File: src/rtl/hazard_stall_if.sv
// hazard_stall_if: hazard events in, stall/flush controls and perf counters out
interface hazard_stall_if #(
  parameter int NUM_STAGES = 5,
  parameter int CNT_WIDTH  = 32
);
  logic                  load_use_hazard;
  logic                  branch_hazard;
  logic                  memory_busy;
  logic                  muldiv_start;
  logic                  pc_write_enable;
  logic [NUM_STAGES-2:0] reg_enable;
  logic [NUM_STAGES-2:0] reg_flush;
  logic [CNT_WIDTH-1:0]  stall_cycles;
  logic [CNT_WIDTH-1:0]  flush_count;
  logic                  md_busy;
  modport master (
    output load_use_hazard, branch_hazard, memory_busy, muldiv_start,
    input  pc_write_enable, reg_enable, reg_flush, stall_cycles, flush_count, md_busy
  );
  modport slave (
    input  load_use_hazard, branch_hazard, memory_busy, muldiv_start,
    output pc_write_enable, reg_enable, reg_flush, stall_cycles, flush_count, md_busy
  );
endinterface

File: src/rtl/hazard_stall_unit.sv
// hazard_stall_unit: prioritised stall/flush control with mul/div wait FSM and perf counters
module hazard_stall_unit #(
  parameter int NUM_STAGES    = 5,
  parameter int LU_REG        = 1,
  parameter int BR_REG        = 2,
  parameter int MD_REG        = 2,
  parameter int MULDIV_CYCLES = 4,
  parameter int CNT_WIDTH     = 32
) (
  input logic clk,
  input logic rst,
  hazard_stall_if.slave hs
);
  localparam int NR = NUM_STAGES - 1;
  localparam logic [NR-1:0] ONES      = '1;
  localparam logic [NR-1:0] BR_FLUSH  = NR'((1 << BR_REG) - 1);
  localparam logic [NR-1:0] MD_ENABLE = ONES << MD_REG;
  localparam logic [NR-1:0] MD_FLUSH  = NR'(1 << MD_REG);
  localparam logic [NR-1:0] LU_ENABLE = ONES << (LU_REG + 1);
  localparam logic [NR-1:0] LU_FLUSH  = NR'(1 << LU_REG);
  typedef enum logic {RUN, MD_WAIT} state_e;
  state_e               fsm_q, fsm_d;
  logic [7:0]           md_cnt_q, md_cnt_d;
  logic                 br_pending_q, br_pending_d;
  logic [CNT_WIDTH-1:0] stall_q, stall_d, flush_q, flush_d;
  logic                 pc_we, br_flush;
  logic [NR-1:0]        reg_en, reg_fl;
  always_comb begin
    fsm_d        = fsm_q;
    md_cnt_d     = md_cnt_q;
    br_pending_d = br_pending_q;
    pc_we        = 1'b1;
    reg_en       = '1;
    reg_fl       = '0;
    br_flush     = !hs.memory_busy && (hs.branch_hazard || br_pending_q);
    if (hs.memory_busy) begin
      pc_we        = 1'b0;
      reg_en       = '0;
      br_pending_d = br_pending_q | hs.branch_hazard;
    end else if (br_flush) begin
      reg_fl       = BR_FLUSH;
      br_pending_d = 1'b0;
    end else if (fsm_q == MD_WAIT) begin
      pc_we  = 1'b0;
      reg_en = MD_ENABLE;
      reg_fl = MD_FLUSH;
    end else if (hs.load_use_hazard) begin
      pc_we  = 1'b0;
      reg_en = LU_ENABLE;
      reg_fl = LU_FLUSH;
    end
    // the mul/div unit keeps counting through memory stalls; only a flush aborts it
    if (br_flush) begin
      fsm_d    = RUN;
      md_cnt_d = '0;
    end else if (fsm_q == MD_WAIT) begin
      fsm_d    = (md_cnt_q == '0) ? RUN : MD_WAIT;
      md_cnt_d = (md_cnt_q == '0) ? '0 : md_cnt_q - 8'd1;
    end else if (hs.muldiv_start && !hs.memory_busy) begin
      fsm_d    = MD_WAIT;
      md_cnt_d = 8'(MULDIV_CYCLES - 1);
    end
    stall_d = (!pc_we && stall_q != '1) ? stall_q + 1'b1 : stall_q;
    flush_d = (br_flush && flush_q != '1) ? flush_q + 1'b1 : flush_q;
    if (rst) begin
      pc_we  = 1'b0;
      reg_en = '0;
      reg_fl = '1;
    end
  end
  always_ff @(posedge clk) begin
    if (rst) begin
      fsm_q        <= RUN;
      md_cnt_q     <= '0;
      br_pending_q <= 1'b0;
      stall_q      <= '0;
      flush_q      <= '0;
    end else begin
      fsm_q        <= fsm_d;
      md_cnt_q     <= md_cnt_d;
      br_pending_q <= br_pending_d;
      stall_q      <= stall_d;
      flush_q      <= flush_d;
    end
  end
  assign hs.pc_write_enable = pc_we;
  assign hs.reg_enable      = reg_en;
  assign hs.reg_flush       = reg_fl;
  assign hs.stall_cycles    = stall_q;
  assign hs.flush_count     = flush_q;
  assign hs.md_busy         = (fsm_q == MD_WAIT);
endmodule

File: src/flat_wrapper.sv
// flat-port wrapper written by rule: the top's interface ports become plain ports
module hazard_stall_unit_flat 
#(
  parameter int NUM_STAGES    = 5,
  parameter int LU_REG        = 1,
  parameter int BR_REG        = 2,
  parameter int MD_REG        = 2,
  parameter int MULDIV_CYCLES = 4,
  parameter int CNT_WIDTH     = 32
)
  (clk, rst, hs_load_use_hazard, hs_branch_hazard, hs_memory_busy, hs_muldiv_start, hs_pc_write_enable, hs_reg_enable, hs_reg_flush, hs_stall_cycles, hs_flush_count, hs_md_busy);
  hazard_stall_if #(.NUM_STAGES(NUM_STAGES), .CNT_WIDTH(CNT_WIDTH)) hs_i ();
  input logic clk;
  input logic rst;
  input wire logic [$bits(hs_i.load_use_hazard)-1:0] hs_load_use_hazard;
  input wire logic [$bits(hs_i.branch_hazard)-1:0] hs_branch_hazard;
  input wire logic [$bits(hs_i.memory_busy)-1:0] hs_memory_busy;
  input wire logic [$bits(hs_i.muldiv_start)-1:0] hs_muldiv_start;
  output wire logic [$bits(hs_i.pc_write_enable)-1:0] hs_pc_write_enable;
  output wire logic [$bits(hs_i.reg_enable)-1:0] hs_reg_enable;
  output wire logic [$bits(hs_i.reg_flush)-1:0] hs_reg_flush;
  output wire logic [$bits(hs_i.stall_cycles)-1:0] hs_stall_cycles;
  output wire logic [$bits(hs_i.flush_count)-1:0] hs_flush_count;
  output wire logic [$bits(hs_i.md_busy)-1:0] hs_md_busy;
  assign hs_i.load_use_hazard = hs_load_use_hazard;
  assign hs_i.branch_hazard = hs_branch_hazard;
  assign hs_i.memory_busy = hs_memory_busy;
  assign hs_i.muldiv_start = hs_muldiv_start;
  assign hs_pc_write_enable = hs_i.pc_write_enable;
  assign hs_reg_enable = hs_i.reg_enable;
  assign hs_reg_flush = hs_i.reg_flush;
  assign hs_stall_cycles = hs_i.stall_cycles;
  assign hs_flush_count = hs_i.flush_count;
  assign hs_md_busy = hs_i.md_busy;
  hazard_stall_unit #(.NUM_STAGES(NUM_STAGES), .LU_REG(LU_REG), .BR_REG(BR_REG), .MD_REG(MD_REG), .MULDIV_CYCLES(MULDIV_CYCLES), .CNT_WIDTH(CNT_WIDTH)) u_core (.clk(clk), .rst(rst), .hs(hs_i));
endmodule
File: config.mk
export PLATFORM = asap7
export DESIGN_NAME = hazard_stall_unit_flat
export DESIGN_NICKNAME = d
export VERILOG_FILES = /design/src/rtl/hazard_stall_if.sv /design/src/rtl/hazard_stall_unit.sv /design/src/flat_wrapper.sv
export SDC_FILE = /design/constraint.sdc
export NUM_CORES = 1
export LEC_CHECK = 0
export ABC_AREA = 1
export BUFFER_PORTS_ARGS = -buffer_cell BUFx2_ASAP7_75t_R
export CAP_MARGIN = 30
export CORE_ASPECT_RATIO = 0.6
export CORE_UTILIZATION = 55
export CORNER = BC
export CTS_CLUSTER_SIZE = 20
export DETAILED_ROUTE_END_ITERATION = 12
export GPL_TIMING_DRIVEN = 0
export HOLD_SLACK_MARGIN = 12.0
export PLACE_DENSITY = 0.78
export SLEW_MARGIN = 0
export SYNTH_ARGS = -nofsm -noshare
export SYNTH_HDL_FRONTEND = slang
export SYNTH_SLANG_ARGS = --single-unit
export TNS_END_PERCENT = 1
File: constraint.sdc
# times in ps, capacitances in fF
create_clock -name clk -period 480 [get_ports clk]
set_input_delay 48 -clock clk [delete_from_list [all_inputs] [get_ports clk]]
set_output_delay 48 -clock clk [all_outputs]
set_load 0.5 [all_outputs]
File: asap7_excerpts/config.mk
# Some lines of asap7/config.mk
# The design's config.mk overrides what is set with ?=.
export DONT_USE_CELLS          = *x1p*_ASAP7* *xp*_ASAP7*
export DONT_USE_CELLS          += SDF* ICG*
export IO_PLACER_H             ?= M4
export IO_PLACER_V             ?= M5
export MIN_ROUTING_LAYER       ?= M2
export MIN_CLK_ROUTING_LAYER   ?= M4
export MAX_ROUTING_LAYER       ?= M7
File: asap7_excerpts/tech.lef
# Some lines of asap7/lef/asap7_tech_1x_201209.lef
LAYER M1
  TYPE ROUTING ;
  DIRECTION VERTICAL ;
  PITCH 0.036 ;
  WIDTH 0.018 ;
END M1
LAYER M2
  TYPE ROUTING ;
  DIRECTION HORIZONTAL ;
  WIDTH 0.018 ;
  PITCH 0.045 0.036 ;
END M2
LAYER M3
  TYPE ROUTING ;
  DIRECTION VERTICAL ;
  PITCH 0.036 ;
  WIDTH 0.018 ;
END M3
LAYER M4
  TYPE ROUTING ;
  DIRECTION HORIZONTAL ;
  PITCH 0.048 ;
  WIDTH 0.024 ;
END M4
LAYER M5
  TYPE ROUTING ;
  DIRECTION VERTICAL ;
  PITCH 0.048 ;
  WIDTH 0.024 ;
END M5
LAYER M6
  TYPE ROUTING ;
  DIRECTION HORIZONTAL ;
  PITCH 0.064 ;
  WIDTH 0.032 ;
END M6
LAYER M7
  TYPE ROUTING ;
  DIRECTION VERTICAL ;
  PITCH 0.064 ;
  WIDTH 0.032 ;
  TYPE ROUTING ;
  DIRECTION VERTICAL ;
END M7
# Some lines of asap7/lef/asap7sc7p5t_28_R_1x_220121a.lef
SITE asap7sc7p5t
  CLASS CORE ;
  SIZE 0.054 BY 0.270 ;
END asap7sc7p5t
File: asap7_excerpts/setRC.tcl
# Some lines of asap7/setRC.tcl
# Resistance in kohm and capacitance in fF, per um of wire. Final timing uses extracted values instead.
set_layer_rc -layer M2 -resistance 4.62311E-02 -capacitance 1.84542E-01
set_layer_rc -layer M3 -resistance 3.63251E-02 -capacitance 1.53955E-01
set_layer_rc -layer M4 -resistance 2.03083E-02 -capacitance 1.89434E-01
set_layer_rc -layer M5 -resistance 1.93005E-02 -capacitance 1.71593E-01
set_layer_rc -layer M6 -resistance 1.18619E-02 -capacitance 1.76146E-01
set_layer_rc -layer M7 -resistance 1.25311E-02 -capacitance 1.47030E-01
set_wire_rc -signal -resistance 3.23151E-02 -capacitance 1.73323E-01
set_wire_rc -clock -resistance 5.13971E-02 -capacitance 1.44549E-01
File: asap7_excerpts/cells.lib
/* Excerpt of the cell library that the flow read, with its values unchanged. Cells: for some kinds
   of gate, the type with the most instances after synthesis of the first run. Some cells of the
   worst setup path after synthesis of the first run are included. Some of that path's arcs have
   their delay table, with only the index points near the path's slews and loads. Units and nominal
   conditions, the same in each file, are given once. Other cells, attributes and tables are
   omitted. */
/* asap7/lib/NLDM/asap7sc7p5t_INVBUF_RVT_FF_nldm_220122.lib.gz */
library (asap7sc7p5t_INVBUF_RVT_FF_nldm_211120) {
  delay_model : table_lookup;
  capacitive_load_unit (1,ff);
  leakage_power_unit : "1pW";
  time_unit : "1ps";
  voltage_unit : "1V";
  nom_temperature : 0;
  nom_voltage : 0.77;
  operating_conditions (PVT_0P77V_0C) {
    process : 1;
    temperature : 0;
    voltage : 0.77;
  }
  cell (INVx1_ASAP7_75t_R) {
    area : 0.04374;
    leakage_power () {
      value : 32.6162;
    }
    pin (Y) {
      direction : output;
      function : "!A";
    }
    pin (A) {
      direction : input;
      capacitance : 0.683716;
    }
  }
}
/* asap7/lib/NLDM/asap7sc7p5t_OA_RVT_FF_nldm_211120.lib.gz */
library (asap7sc7p5t_OA_RVT_FF_nldm_211120) {
  lu_table_template (delay_template_7x7_x1) {
    variable_1 : input_net_transition;
    variable_2 : total_output_net_capacitance;
  }
  cell (OAI21x1_ASAP7_75t_R) {
    area : 0.11664;
    pin (Y) {
      direction : output;
      function : "(!A1 * !A2) + (!B)";
      timing () {
        related_pin : "A1";
        timing_sense : negative_unate;
        timing_type : combinational;
        cell_rise (delay_template_7x7_x1) {
          index_1 ("20, 40");
          index_2 ("0.72, 1.44, 2.88");
          values ( \
            "11.6419, 13.9745, 17.9575", \
            "15.0582, 18.0923, 23.2044" \
          );
        }
      }
    }
    pin (A1) {
      direction : input;
      capacitance : 1.23921;
    }
    pin (A2) {
      direction : input;
      capacitance : 1.07892;
    }
    pin (B) {
      direction : input;
      capacitance : 1.37889;
    }
  }
}
/* asap7/lib/NLDM/asap7sc7p5t_SIMPLE_RVT_FF_nldm_211120.lib.gz */
library (asap7sc7p5t_SIMPLE_RVT_FF_nldm_250407) {
  lu_table_template (delay_template_7x7) {
    variable_1 : input_net_transition;
    variable_2 : total_output_net_capacitance;
  }
  cell (NAND2x1_ASAP7_75t_R) {
    area : 0.08748;
    cell_leakage_power : 73.0228;
    leakage_power () {
      value : 73.0228;
    }
    pin (Y) {
      direction : output;
      function : "(!A) + (!B)";
    }
    pin (A) {
      direction : input;
      capacitance : 1.07898;
    }
    pin (B) {
      direction : input;
      capacitance : 1.08055;
    }
  }
  cell (NAND2x2_ASAP7_75t_R) {
    area : 0.1458;
    pin (Y) {
      direction : output;
      function : "(!A) + (!B)";
      timing () {
        related_pin : "A";
        timing_sense : negative_unate;
        timing_type : combinational;
        cell_rise (delay_template_7x7) {
          index_1 ("10, 20, 40");
          index_2 ("5.76, 11.52");
          values ( \
            "15.3199, 23.0438", \
            "18.7669, 26.515", \
            "24.8643, 33.517" \
          );
        }
      }
    }
    pin (A) {
      direction : input;
      capacitance : 2.09909;
    }
    pin (B) {
      direction : input;
      capacitance : 2.22176;
    }
  }
  cell (NOR2x1_ASAP7_75t_R) {
    area : 0.08748;
    cell_leakage_power : 45.8729;
    leakage_power () {
      value : 45.8729;
    }
    pin (Y) {
      direction : output;
      function : "(!A * !B)";
    }
    pin (A) {
      direction : input;
      capacitance : 1.08944;
    }
    pin (B) {
      direction : input;
      capacitance : 1.10419;
    }
  }
  cell (NOR2x2_ASAP7_75t_R) {
    area : 0.1458;
    pin (Y) {
      direction : output;
      function : "(!A * !B)";
      timing () {
        related_pin : "A";
        timing_sense : negative_unate;
        timing_type : combinational;
        cell_fall (delay_template_7x7) {
          index_1 ("20, 40, 80, 160");
          index_2 ("5.76, 11.52, 23.04");
          values ( \
            "16.8879, 23.7455, 37.2477", \
            "21.8272, 29.9906, 43.7167", \
            "28.4557, 39.1611, 55.9979", \
            "37.2894, 51.4539, 73.5418" \
          );
        }
      }
      timing () {
        related_pin : "B";
        timing_sense : negative_unate;
        timing_type : combinational;
        cell_rise (delay_template_7x7) {
          index_1 ("10, 20");
          index_2 ("1.44, 2.88");
          values ( \
            "7.48035, 9.57951", \
            "9.25752, 12.0381" \
          );
        }
      }
    }
    pin (A) {
      direction : input;
      capacitance : 2.10831;
    }
    pin (B) {
      direction : input;
      capacitance : 2.22658;
    }
  }
}
/* asap7/lib/NLDM/asap7sc7p5t_SEQ_RVT_FF_nldm_220123.lib */
library (asap7sc7p5t_SEQ_RVT_FF_nldm_220123) {
  lu_table_template (delay_template_7x7) {
    variable_1 : input_net_transition;
    variable_2 : total_output_net_capacitance;
  }
  cell (DFFHQNx1_ASAP7_75t_R) {
    area : 0.2916;
    leakage_power () {
      value : 150.698;
    }
    pin (QN) {
      direction : output;
      function : "IQN";
      timing () {
        related_pin : "CLK";
        timing_sense : non_unate;
        timing_type : rising_edge;
        cell_rise (delay_template_7x7) {
          index_1 ("5, 10");
          index_2 ("2.88, 5.76, 11.52");
          values ( \
            "42.5329, 51.6495, 67.6078", \
            "44.0722, 53.2093, 69.1807" \
          );
        }
      }
    }
    pin (CLK) {
      direction : input;
      capacitance : 0.52201;
    }
    pin (D) {
      direction : input;
      capacitance : 0.62135;
    }
    ff (IQN,IQNN) {
      clocked_on : "CLK";
      next_state : "!D";
    }
  }
}
Yosys cells after proc, flatten, opt, wreduce, memory -nomap -nowiden. Cells that the tools add are included.

Logic and storage cells: 45. Output and inout bits: 74. Input port bits: 6. Bits in registers: 74.

Multiplexer cells: 23. Equal/unequal tests: 2. Bitwise operators: 1. Reductions and logical operators: 11. Add/subtract/negate cells: 3.

Operators by type and width (count): $add A32 B1 Y32 const B (2); $ne A32 B32 Y1 const B (2); $mux W4 (8); $mux W8 (3); $mux W1 (10); $logic_not A8 Y1 (1); $sub A8 B1 Y8 const B (1); $logic_and A1 B1 Y1 (4); $mux W2 (2); $reduce_bool A2 Y1 (2); $logic_not A1 Y1 (2); $reduce_or A2 Y1 (1); $logic_or A1 B1 Y1 (1); $or A1 B1 Y1 (1).

Logic depth before layout (Yosys ltp). Gate-level depths: netlist of the first run.

Word-level depth: 6. Gate-level depth with buffers: 11.

Least setup slack after synthesis of the first run. Ideal clock, no wire load.

Path type: register to register. Start point: register u_core.flush_q[0] (netlist: u_core.hs.flush_count[0]). End point: register u_core.flush_q[21] (netlist: u_core.hs.flush_count[21]). Library setup time: 15.3 ps. Arrival: 208.9 ps. Path buffers: 0. Clock period less this slack: 224.2 ps. Stages on the path, launching flop included: 9. Slack: 255.8 ps. Required time: 464.7 ps. Cells stage by stage: DFFHQNx1 > NOR2x2 > NAND2x2 > NOR2x2 > NAND2x2 > NOR2x2 > OAI21x1 > NAND2x1 > NOR2x2.

Cells in the longest elaborated chain, start to end: 2.

Ends and longest elaborated chain: from (decl) (line hazard_stall_unit.sv:25) `logic [CNT_WIDTH-1:0] stall_q, stall_d, flush_q, flush_d;`; from (signal assigned) (line hazard_stall_unit.sv:83) `flush_q <= flush_d;`; parallel branches: the longest is 2 deep, another holds $add A32 B1 Y32.

Parallel ways; which one is timed is not known. A chain may end at the register's enable or synchronous reset.

Final worst setup path of the first run.
Start point: register u_core.fsm_q (netlist: u_core.hs.md_busy). End point: output hs_reg_enable[1].

Cells in the longest elaborated chain, start to end: 4.

Ends and longest elaborated chain: from (decl) (line hazard_stall_unit.sv:22) `state_e fsm_q, fsm_d;`; from (signal assigned) (line hazard_stall_unit.sv:79) `fsm_q <= fsm_d;`; $mux W4 (line hazard_stall_unit.sv:43) `end else if (fsm_q == MD_WAIT) begin`; $mux W4 (line hazard_stall_unit.sv:40) `end else if (br_flush) begin`; $mux W4 (line hazard_stall_unit.sv:36) `if (hs.memory_busy) begin`; $mux W4 (line hazard_stall_unit.sv:65) `if (rst) begin`; to (decl) (line flat_wrapper.sv:20) `output wire logic [$bits(hs_i.reg_enable)-1:0] hs_reg_enable;`.

Every way passes these cells.

The excerpt's cells in the synthesized netlist of the first run.
Instances and area: NOR2x1 (count 158, area of all instances 13.822 um2); NAND2x1 (count 140, area of all instances 12.247 um2); INVx1 (count 89, area of all instances 3.893 um2); DFFHQNx1 (count 74, area of all instances 21.578 um2); OAI21x1 (count 51, area of all instances 5.949 um2); NOR2x2 (count 12, area of all instances 1.750 um2); NAND2x2 (count 9, area of all instances 1.312 um2); other types (20) (count 216, area of all instances 23.590 um2); all cells (count 749, area of all instances 84.141 um2).

Worst setup path after synthesis of the first run, arc by arc. Ideal clock, no wire load.

Path type: register to register. Launch clock arrival: 0.0 ps.

Arcs: DFFHQNx1 (pins CLK -> QN, edge in and out rise -> rise, slew at the input 0.0 ps, load 5.83 fF, cell delay 50.3 ps, output arrival 50.3 ps); NOR2x2 (pins A -> Y, edge in and out rise -> fall, slew at the input 42.4 ps, load 7.99 fF, cell delay 25.5 ps, output arrival 75.7 ps); NAND2x2 (pins A -> Y, edge in and out fall -> rise, slew at the input 31.0 ps, load 9.20 fF, cell delay 27.1 ps, output arrival 102.8 ps); NOR2x2 (pins A -> Y, edge in and out rise -> fall, slew at the input 36.4 ps, load 6.94 fF, cell delay 22.6 ps, output arrival 125.4 ps); NAND2x2 (pins A -> Y, edge in and out fall -> rise, slew at the input 27.3 ps, load 7.98 fF, cell delay 24.1 ps, output arrival 149.5 ps); NOR2x2 (pins A -> Y, edge in and out rise -> fall, slew at the input 32.2 ps, load 9.81 fF, cell delay 25.3 ps, output arrival 174.8 ps); OAI21x1 (pins A1 -> Y, edge in and out fall -> rise, slew at the input 33.9 ps, load 1.08 fF, cell delay 15.4 ps, output arrival 190.2 ps); NAND2x1 (pins B -> Y, edge in and out rise -> fall, slew at the input 18.4 ps, load 2.22 fF, cell delay 11.7 ps, output arrival 201.9 ps); NOR2x2 (pins B -> Y, edge in and out fall -> rise, slew at the input 15.6 ps, load 0.62 fF, cell delay 7.1 ps, output arrival 208.9 ps).

Arrival: 208.9 ps. Required time: 464.7 ps. Slack: 255.8 ps.

==> out/metrics.csv, run 1 <==
metric,value,unit
status,"complete, no violations",
diodes,0,
syn_nets,755,
p_comb_frac,0.114,
ant_nets,0,
p_leak,54.2,nW
maxSlewHeadroom,0.781,
vias_per_cell,7.02,
endpoint_kind,primary output,
grt_pass1_wl,2910,µm
crit_path_start,u_core.hs.md_busy,
tns,0,ps
synth-async-reset-ratio,0,
post-route-period-util,0.579,
synth-seq-cells,74,
wirelength,1890,µm
finalSetupViolCount,0,
netlist_area,84.1,µm²
cts_sinks,74,
grt.total_usage,0.110,
routedWlPerCell,2.07,µm
initial_core_util,0.559,
root_buffer,BUFx4,
hold_buffers,0,
r2r_setup_slack,230,ps
power_density,5170,nW/µm²
fmaxAchievable,3.60,GHz
cts_setup_buffers,0,
cts.reportedPaths.clkPinSlew,21,ps
swShare,0.273,
grt_overflow,0,
hp-class,in -> reg,
grt_pass1_vias,5736,
cts_tree,built,
startpoint_type,flop,
cts_resized,0,
core_area,151,µm²
clk_latency,49,ps
rows,35,
layout-drive-gt1-share,0.246,
synth.avg_cell_area,0.112,µm²
numPortBuffers,77,
layout.nets,843,
cts_buffers,9,
drv_slew,0,
drc_errors,0,
grt_max_degree,14,
h-tree-depth,3,
worstPathRequired,432,ps
drt_iter0_drc,109,
area_growth,11.5,%
hold_viol_final,0,
gp_congestion,0.598,
synth_top_area_frac,0.256,
syn_inst,749,
die_h,11.6,µm
design_area,93.9,µm²
crit_end,hs_reg_enable[1],
worstMarginPinSlew,70.0,ps
final_util,0.623,
drv_cap,0,
firstDrtPassIters,4,
r2r_start,u_core.hs.flush_count[0],
internal-power,0.352,mW
pwr-share-seq,0.493,
critPathArrivalTime,230,ps
post-route-min-period,278,ps
ys.flop_type,DFFHQNx1,
synth_cell_types,27,
r2r_end,u_core.hs.flush_count[21],
rsz0062_at_grt,no,
dieArea,208,µm²
vias,6405,
netlist.top_cell.by_area,DFFHQNx1,
netlist_top_cells_area,"DFFHQNx1 26%, NOR2x1 16%, NAND2x1 15%",
p_sw,0.132,mW
peakVddDrop,1900,µV
ff2ff_path_depth,8,
synth_warnings,1,
worst-setup-path-type,reg -> out,
dieWidth,18.0,µm
clockBufferDepth,2,
placed_cell_area,91.8,µm²
critPathMaxFanout,10,
dp_hpwl,1560,µm
ys_seq_area_frac,0.256,
clock_skew,3.87,ps
pwr-share-clk,0.393,
ios,80,
-- logic make-up after synthesis --
group,synth area share
buf+inv,0.0809
compound gates,0.196
simple gates,0.455
xor+xnor,0.0114
flops,0.256
-- power by group through the flow --
stage | Combinational, mW | Sequential (mW) | Clock, mW
after floorplan | 0.0443 | 0.248 | 0
after global placement | 0.0543 | 0.248 | 0
after detailed placement | 0.0549 | 0.248 | 0
after CTS | 0.0550 | 0.239 | 0.193
after global routing | 0.0574 | 0.239 | 0.199
final | 0.0551 | 0.239 | 0.191
-- routing by layer --
metal  GRT usage  routed length [µm]  vias up  share of wire
M1             -                   -     2496              -
M2         0.303                 820     3360           0.43
M3         0.178                 736      487           0.39
M4        0.0413                 287       60           0.15
M5        0.0221                  45        2          0.024
M6             0                   1        0        0.00053
M7             0                   0        -              0
-- worst min-delay path by stage --
stage / startpoint / endpoint / slack, ps / cells after the start
CTS: rst / u_core.md_cnt_q[7] / 18 / 3
finish: rst / u_core.md_cnt_q[7] / 18 / 3
global placement: u_core.hs.flush_count[31] / u_core.hs.flush_count[31] / 40 / 1
global route: rst / u_core.md_cnt_q[7] / 18 / 3
detailed placement: u_core.hs.flush_count[31] / u_core.hs.flush_count[31] / 40 / 1
floorplan: u_core.hs.flush_count[31] / u_core.hs.flush_count[31] / 38 / 1
-- critical path, cell delays in order, from the launching register on --
cell and delay (ps):
DFFHQNx1 51, INVx2 20, OR2x2 19, AOI21x1 8, BUFx2 29, AND2x2 25, BUFx2 14, BUFx2 12
-- state kept, by name, summed over array words and instances (netlist names) --
name / cells
u_core.hs.md_busy: 1
u_core.hs.flush_count: 32
u_core.hs.stall_cycles: 32
u_core.br_pending_q: 1
u_core.md_cnt_q: 8
-- synthesized netlist by cell type (all sizes together) (2+ instances only) --
cell type	n
AND2	27
AND3	6
AND4	2
AO21	16
AOI21	63
BUF	26
DFFHQN	74
INV	100
NAND2	149
NAND3	11
NOR2	170
NOR3	20
OA21	15
OAI21	51
OR2	7
OR3	2
OR4	2
XOR2	5
-- per-stage QoR --
step                hold WS, ps  std cells  worst slack [ps]  power, mW
detailed placement         40.2        896               232      0.303
global route               17.7        912               194      0.495
floorplan                  38.2        749               256      0.292
global placement           39.9        896               233      0.303
finish                     18.2        912               202      0.485
CTS                        17.9        912               203      0.487
-- layout by cell type, fill, tap and decap left out, types with 2 or more instances in the layout --
| cell type | Yosys | final |
|---|---|---|
| XOR2x2 | 5 | 5 |
| NAND2x1 | 140 | 140 |
| NOR2x2 | 12 | 12 |
| INVx1 | 89 | 89 |
| BUFx6f | 3 | 3 |
| NAND2x2 | 9 | 9 |
| AND4x1 | 2 | 2 |
| OR4x1 | 2 | 2 |
| NOR2x1 | 158 | 158 |
| INVx3 | 0 | 2 |
| INVx2 | 11 | 11 |
| BUFx3 | 11 | 11 |
| AND2x2 | 25 | 25 |
| AO21x1 | 16 | 16 |
| OAI21x1 | 51 | 51 |
| INVx5 | 0 | 2 |
| AND2x4 | 2 | 2 |
| NOR3x1 | 20 | 20 |
| OA21x2 | 15 | 15 |
| OR3x1 | 2 | 2 |
| DFFHQNx1 | 74 | 74 |
| NAND3x1 | 11 | 11 |
| BUFx4 | 0 | 9 |
| OR2x2 | 7 | 7 |
| AOI21x1 | 63 | 63 |
| BUFx2 | 12 | 89 |
| AND3x1 | 6 | 6 |
-- area by class of cell --
class,count,area (µm²)
Clock buffer,12,1.71
Timing Repair Buffer,77,5.61
Tap cell,70,2.04
Clock inverter,4,0.350
Multi-Input combinational cell,549,55.8
Buffer,26,2.27
Sequential cell,74,21.6
Fill cell,876,56.7
Inverter,100,4.53
Note: power is estimated with default switching activity, not from simulation.
==> run 2: changes to the inputs <==
Clock period 480 ps to 260 ps, I/O delays scaled along.
==> run 2 against run 1 <==
Cell count grew 0.66%. First-iteration DRC count shrank 1.8%. Count of clock-buffer cells in the layout is the same. Cell area grew 0.50%. Clock power grew 84%. Wire length grew 0.37%. Global-route usage is essentially flat. Die area is the same. Non-clock buffer count grew 6. Worst hold slack gained 1.8 ps. Combinational power grew 89%. Highest routed layer is now M5.
==> out/metrics.csv, run 2 (synthesized netlist as in run 1, its figures left out) <==
metric,value,unit
status,"complete, no violations",
h-tree-depth,3,
tns,0,ps
final_cell_mix,"158 x NOR2x1, 140 x NAND2x1, 94 x BUFx2",
fmaxAchievable,4.03,GHz
power_density,9520,nW/µm²
layout.nets,849,
core_area,151,µm²
grt_overflow,0,
drv_cap,0,
endpoint_kind,flop,
p_comb_frac,0.116,
clk_latency,49,ps
pwr-share-seq,0.492,
drc_errors,0,
area_growth,12.1,%
internal-power,0.652,mW
diodes,0,
startpoint_type,flop,
p_leak,54.5,nW
final_common_cell,NOR2x1,
root_buffer,BUFx4,
drt_iter0_drc,107,
numPortBuffers,77,
cts_tree,built,
post-route-period-util,0.955,
cts_buffers,9,
hp-class,in -> reg,
critPathMaxFanout,10,
cts.reportedPaths.clkPinSlew,21,ps
post-route-min-period,248,ps
fillCellCount,877,
pwr-share-clk,0.392,
worstMarginPinSlew,70.2,ps
grt_pass1_wl,2920,µm
routedWlPerCell,2.07,µm
wirelength,1900,µm
drv_slew,0,
swShare,0.273,
grt_max_degree,14,
ios,80,
worst-setup-path-type,reg -> reg,
firstDrtPassIters,4,
finalSetupViolCount,0,
clockBufferDepth,2,
gp_congestion,0.598,
ant_nets,0,
maxSlewHeadroom,0.781,
vias,6448,
cts_sinks,74,
grt_pass1_vias,5781,
die_h,11.6,µm
peakVddDrop,3490,µV
p_total,0.897,mW
worstPathRequired,301,ps
initial_core_util,0.559,
p_sw,0.245,mW
layout-drive-gt1-share,0.252,
grt.total_usage,0.111,
rows,35,
hold_viol_final,0,
clock_skew,3.64,ps
critPathArrivalTime,289,ps
rsz0062_at_grt,no,
dieWidth,18.0,µm
dp_hpwl,1560,µm
vias_per_cell,7.02,
dieArea,208,µm²
## run 2: worst paths after layout
| path | startpoint | to | slack, ps | cells past startpoint |
|---|---|---|---|---|
| worst max-delay path | u_core.hs.flush_count[0] | u_core.hs.flush_count[22] | 12 | 8 |
| worst min-delay path | rst | u_core.md_cnt_q[7] | 20 | 5 |
| worst min register to register | u_core.hs.flush_count[2] | u_core.hs.flush_count[2] | 40 | 1 |
| worst max register to register | u_core.hs.flush_count[0] | u_core.hs.flush_count[22] | 12 | 8 |
## run 2: per-stage QoR
stage	instances	util	hold WS, ps	area, µm²	setup slack, ps
finish	918	0.627	20.0	94.3	11.7
global route	918	0.627	19.4	94.3	1.66
CTS	918	0.626	17.7	94.3	4.90
detailed placement	896	0.610	40.2	91.8	12.4
global placement	896	0.610	39.9	91.8	17.8
floorplan	749	-	36.7	84.1	35.8
## run 2: power by group through the flow
stage | Combinational [mW] | Clock (mW) | Sequential (mW)
2_1_floorplan | 0.0817 | 0 | 0.458
3_3_place_gp | 0.100 | 0 | 0.458
3_5_place_dp | 0.101 | 0 | 0.459
4_1_cts | 0.103 | 0.356 | 0.442
5_1_grt | 0.108 | 0.367 | 0.442
6_report | 0.104 | 0.352 | 0.442
## run 2: layer usage
layer  global-route usage  vias up  routed length (µm)
M1                      -     2508                   -
M2                  0.303     3369                 810
M3                  0.180      516                 753
M4                 0.0411       55                 292
M5                 0.0221        0                  43
M6                      0        0                   0
M7                      0        -                   0
## run 2: critical path, cell delays in order (launching register included)
cell and delay, ps:
DFFHQNx1 57, NOR2x2 27, NAND2x2 29, NOR2x2 26, NAND2x2 27, NOR2x2 28, OAI21x1 18, NAND2x1 12
NOR2x2 7
## run 2: layout make-up
| type | count | area [µm²] | share of cell area |
|---|---|---|---|
| Inverter | 100 | 4.53 | 0.0481 |
| Clock inverter | 4 | 0.350 | 0.00371 |
| Buffer | 26 | 2.29 | 0.0243 |
| Multi-Input combinational cell | 549 | 55.8 | 0.591 |
| Clock buffer | 12 | 1.71 | 0.0181 |
| Tap cell | 70 | 2.04 | 0.0216 |
| Timing Repair Buffer | 83 | 6.05 | 0.0642 |
| Sequential cell | 74 | 21.6 | 0.229 |
## run 2: timing repair
action,CTS,global route
endpoints found under the hold margin,3,0
gates resized for setup,0,2
endpoints found under the setup margin,0,2
setup buffers,0,0
hold buffers,6,0
==> run 3: changes to the inputs <==
==> constraint.sdc (replaced) <==
# times in ps, capacitances in fF
create_clock -name clk -period 260 [get_ports clk]
set_input_delay 13 -clock clk [delete_from_list [all_inputs] [get_ports clk]]
set_output_delay 13 -clock clk [all_outputs]
set_load 0.5 [all_outputs]
==> run 3 against run 2 <==
Fmax shrank 0.27%. Wire length about the same. Worst hold slack worse by 5.1 ps. First-iteration DRC count down 20%. Sequential share of layout area fell by 0.097 points. Non-clock buffer count is 5 higher. Clock skew is 0.080 ps lower. Via count is 0.31% lower. Critical path depth unchanged. Global-route usage about the same. Register-to-register slack barely moved. Sequential power barely moved. Largest cell class unchanged.
==> out/metrics.csv, run 3 (synthesized netlist as in run 1, its figures left out) <==
metric,value,unit
firstDrtPassIters,4,
hold_viol_final,0,
vias_per_cell,6.96,
routedWlPerCell,2.06,µm
h-tree-depth,3,
seqCellArea,21.6,µm²
post-route-period-util,0.958,
diodes,0,
hp-class,in -> reg,
design_area,94.7,µm²
grt_overflow,0,
dieArea,208,µm²
grt_pass1_wl,2940,µm
stdcell_count,923,
fillCellCount,875,
cts_setup_buffers,0,
crit_path_frequent_cell,NOR2x2,
endpoint_kind,flop,
dp_worst_setup_slack,12.4,ps
ant_nets,0,
rows,35,
drt_iter0_drc,86,
vias,6428,
critPathMaxFanout,10,
cts_sinks,74,
multi_input_area,55.8,µm²
clockBufferDepth,2,
die_h,11.6,µm
power_density,9490,nW/µm²
initial_core_util,0.559,
maxSlewHeadroom,0.781,
path_cells,NOR2x2 -> NAND2x2 -> NOR2x2 -> NAND2x2 -> NOR2x2 -> OAI21x1 -> NAND2x1 -> NOR2x2,
core_area,151,µm²
cts.reportedPaths.clkPinSlew,20,ps
drv_slew,0,
cts_resized,0,
status,"complete, no violations",
wl_m4,297,µm
fmaxAchievable,4.02,GHz
grt.total_usage,0.111,
p_leak,54.7,nW
cts_tree,built,
cts_buffers,9,
placedCellCount,896,
finalSetupViolCount,0,
clk_latency,48,ps
post-route-min-period,249,ps
ios,80,
dp_hpwl,1560,µm
final_common_cell,NOR2x1,
root_buffer,BUFx4,
placed_cell_area,91.8,µm²
critPathSlowestCell,DFFHQNx1,
critPathArrivalTime,289,ps
setup_slack,11.0,ps
final_cell_mix,"158 x NOR2x1, 140 x NAND2x1, 100 x BUFx2",
gp_congestion,0.598,
worst-setup-path-type,reg -> reg,
cpPeakStageDelay,57,ps
clock_skew,3.56,ps
worstMarginPinSlew,70.1,ps
area_growth,12.5,%
holdWs,14.9,ps
drv_cap,0,
layout.nets,854,
grt_pass1_vias,5809,
tns,0,ps
peakVddDrop,3490,µV
startpoint_type,flop,
drc_errors,0,
wirelength,1900,µm
numPortBuffers,77,
grt_max_degree,14,
wl_m3,749,µm
dieWidth,18.0,µm
rsz0062_at_grt,no,
layout-drive-gt1-share,0.256,
wirelength_m2,810,µm
r2r_setup_slack,11,ps
worstPathRequired,300,ps
-- run 3: changes by cell type in the layout (fill, tap and decap cells not counted), sizes merged --
cell / previous run / this run
BUF: 121 / 126
-- run 3: metrics by stage --
step                power [mW]  utilization
detailed placement       0.560        0.610
global route             0.918        0.629
CTS                      0.902        0.629
global placement         0.559        0.610
floorplan                0.539            -
finish                   0.898        0.629
-- run 3: cell type report --
cell class                      instances  share of cell area
Buffer                                 26              0.0240
Clock buffer                           12              0.0180
Clock inverter                          4             0.00370
Inverter                              100              0.0479
Multi-Input combinational cell        549               0.589
Sequential cell                        74               0.228
Tap cell                               70              0.0216
Timing Repair Buffer                   88              0.0678
-- run 3: power by group --
group | switching [mW] | internal, mW
Combinational | 0.0641 | 0.0406
Sequential | 0.00844 | 0.433
Clock | 0.173 | 0.179
-- run 3: path summary, 6_finish.rpt --
kind                                          startpoint                   endpoint  cells after the start
worst max-delay path            u_core.hs.flush_count[0]  u_core.hs.flush_count[21]                      8
worst min-delay path                                 rst   u_core.hs.flush_count[3]                      4
worst max register to register  u_core.hs.flush_count[0]  u_core.hs.flush_count[21]                      8
worst min register to register  u_core.hs.flush_count[2]   u_core.hs.flush_count[2]                      1
-- run 3: per-layer routing --
layer | track usage | part of all wire
M7 | 0 | 0
M2 | 0.303 | 0.43
M6 | 0 | 0
M3 | 0.181 | 0.39
M4 | 0.0413 | 0.16
M5 | 0.0221 | 0.022
-- run 3: repair_timing --
item	CTS	global route
hold buffers	11	0
endpoints found under the setup margin	0	0
endpoints found under the hold margin	30	0
-- run 3: worst max-delay path: cells and delay by family (launching register included) --
kind / cells / cell delay, ps
and+or+nand+nor: 7 / 156
DFF: 1 / 57
AOI/OAI and AO/OA: 1 / 18
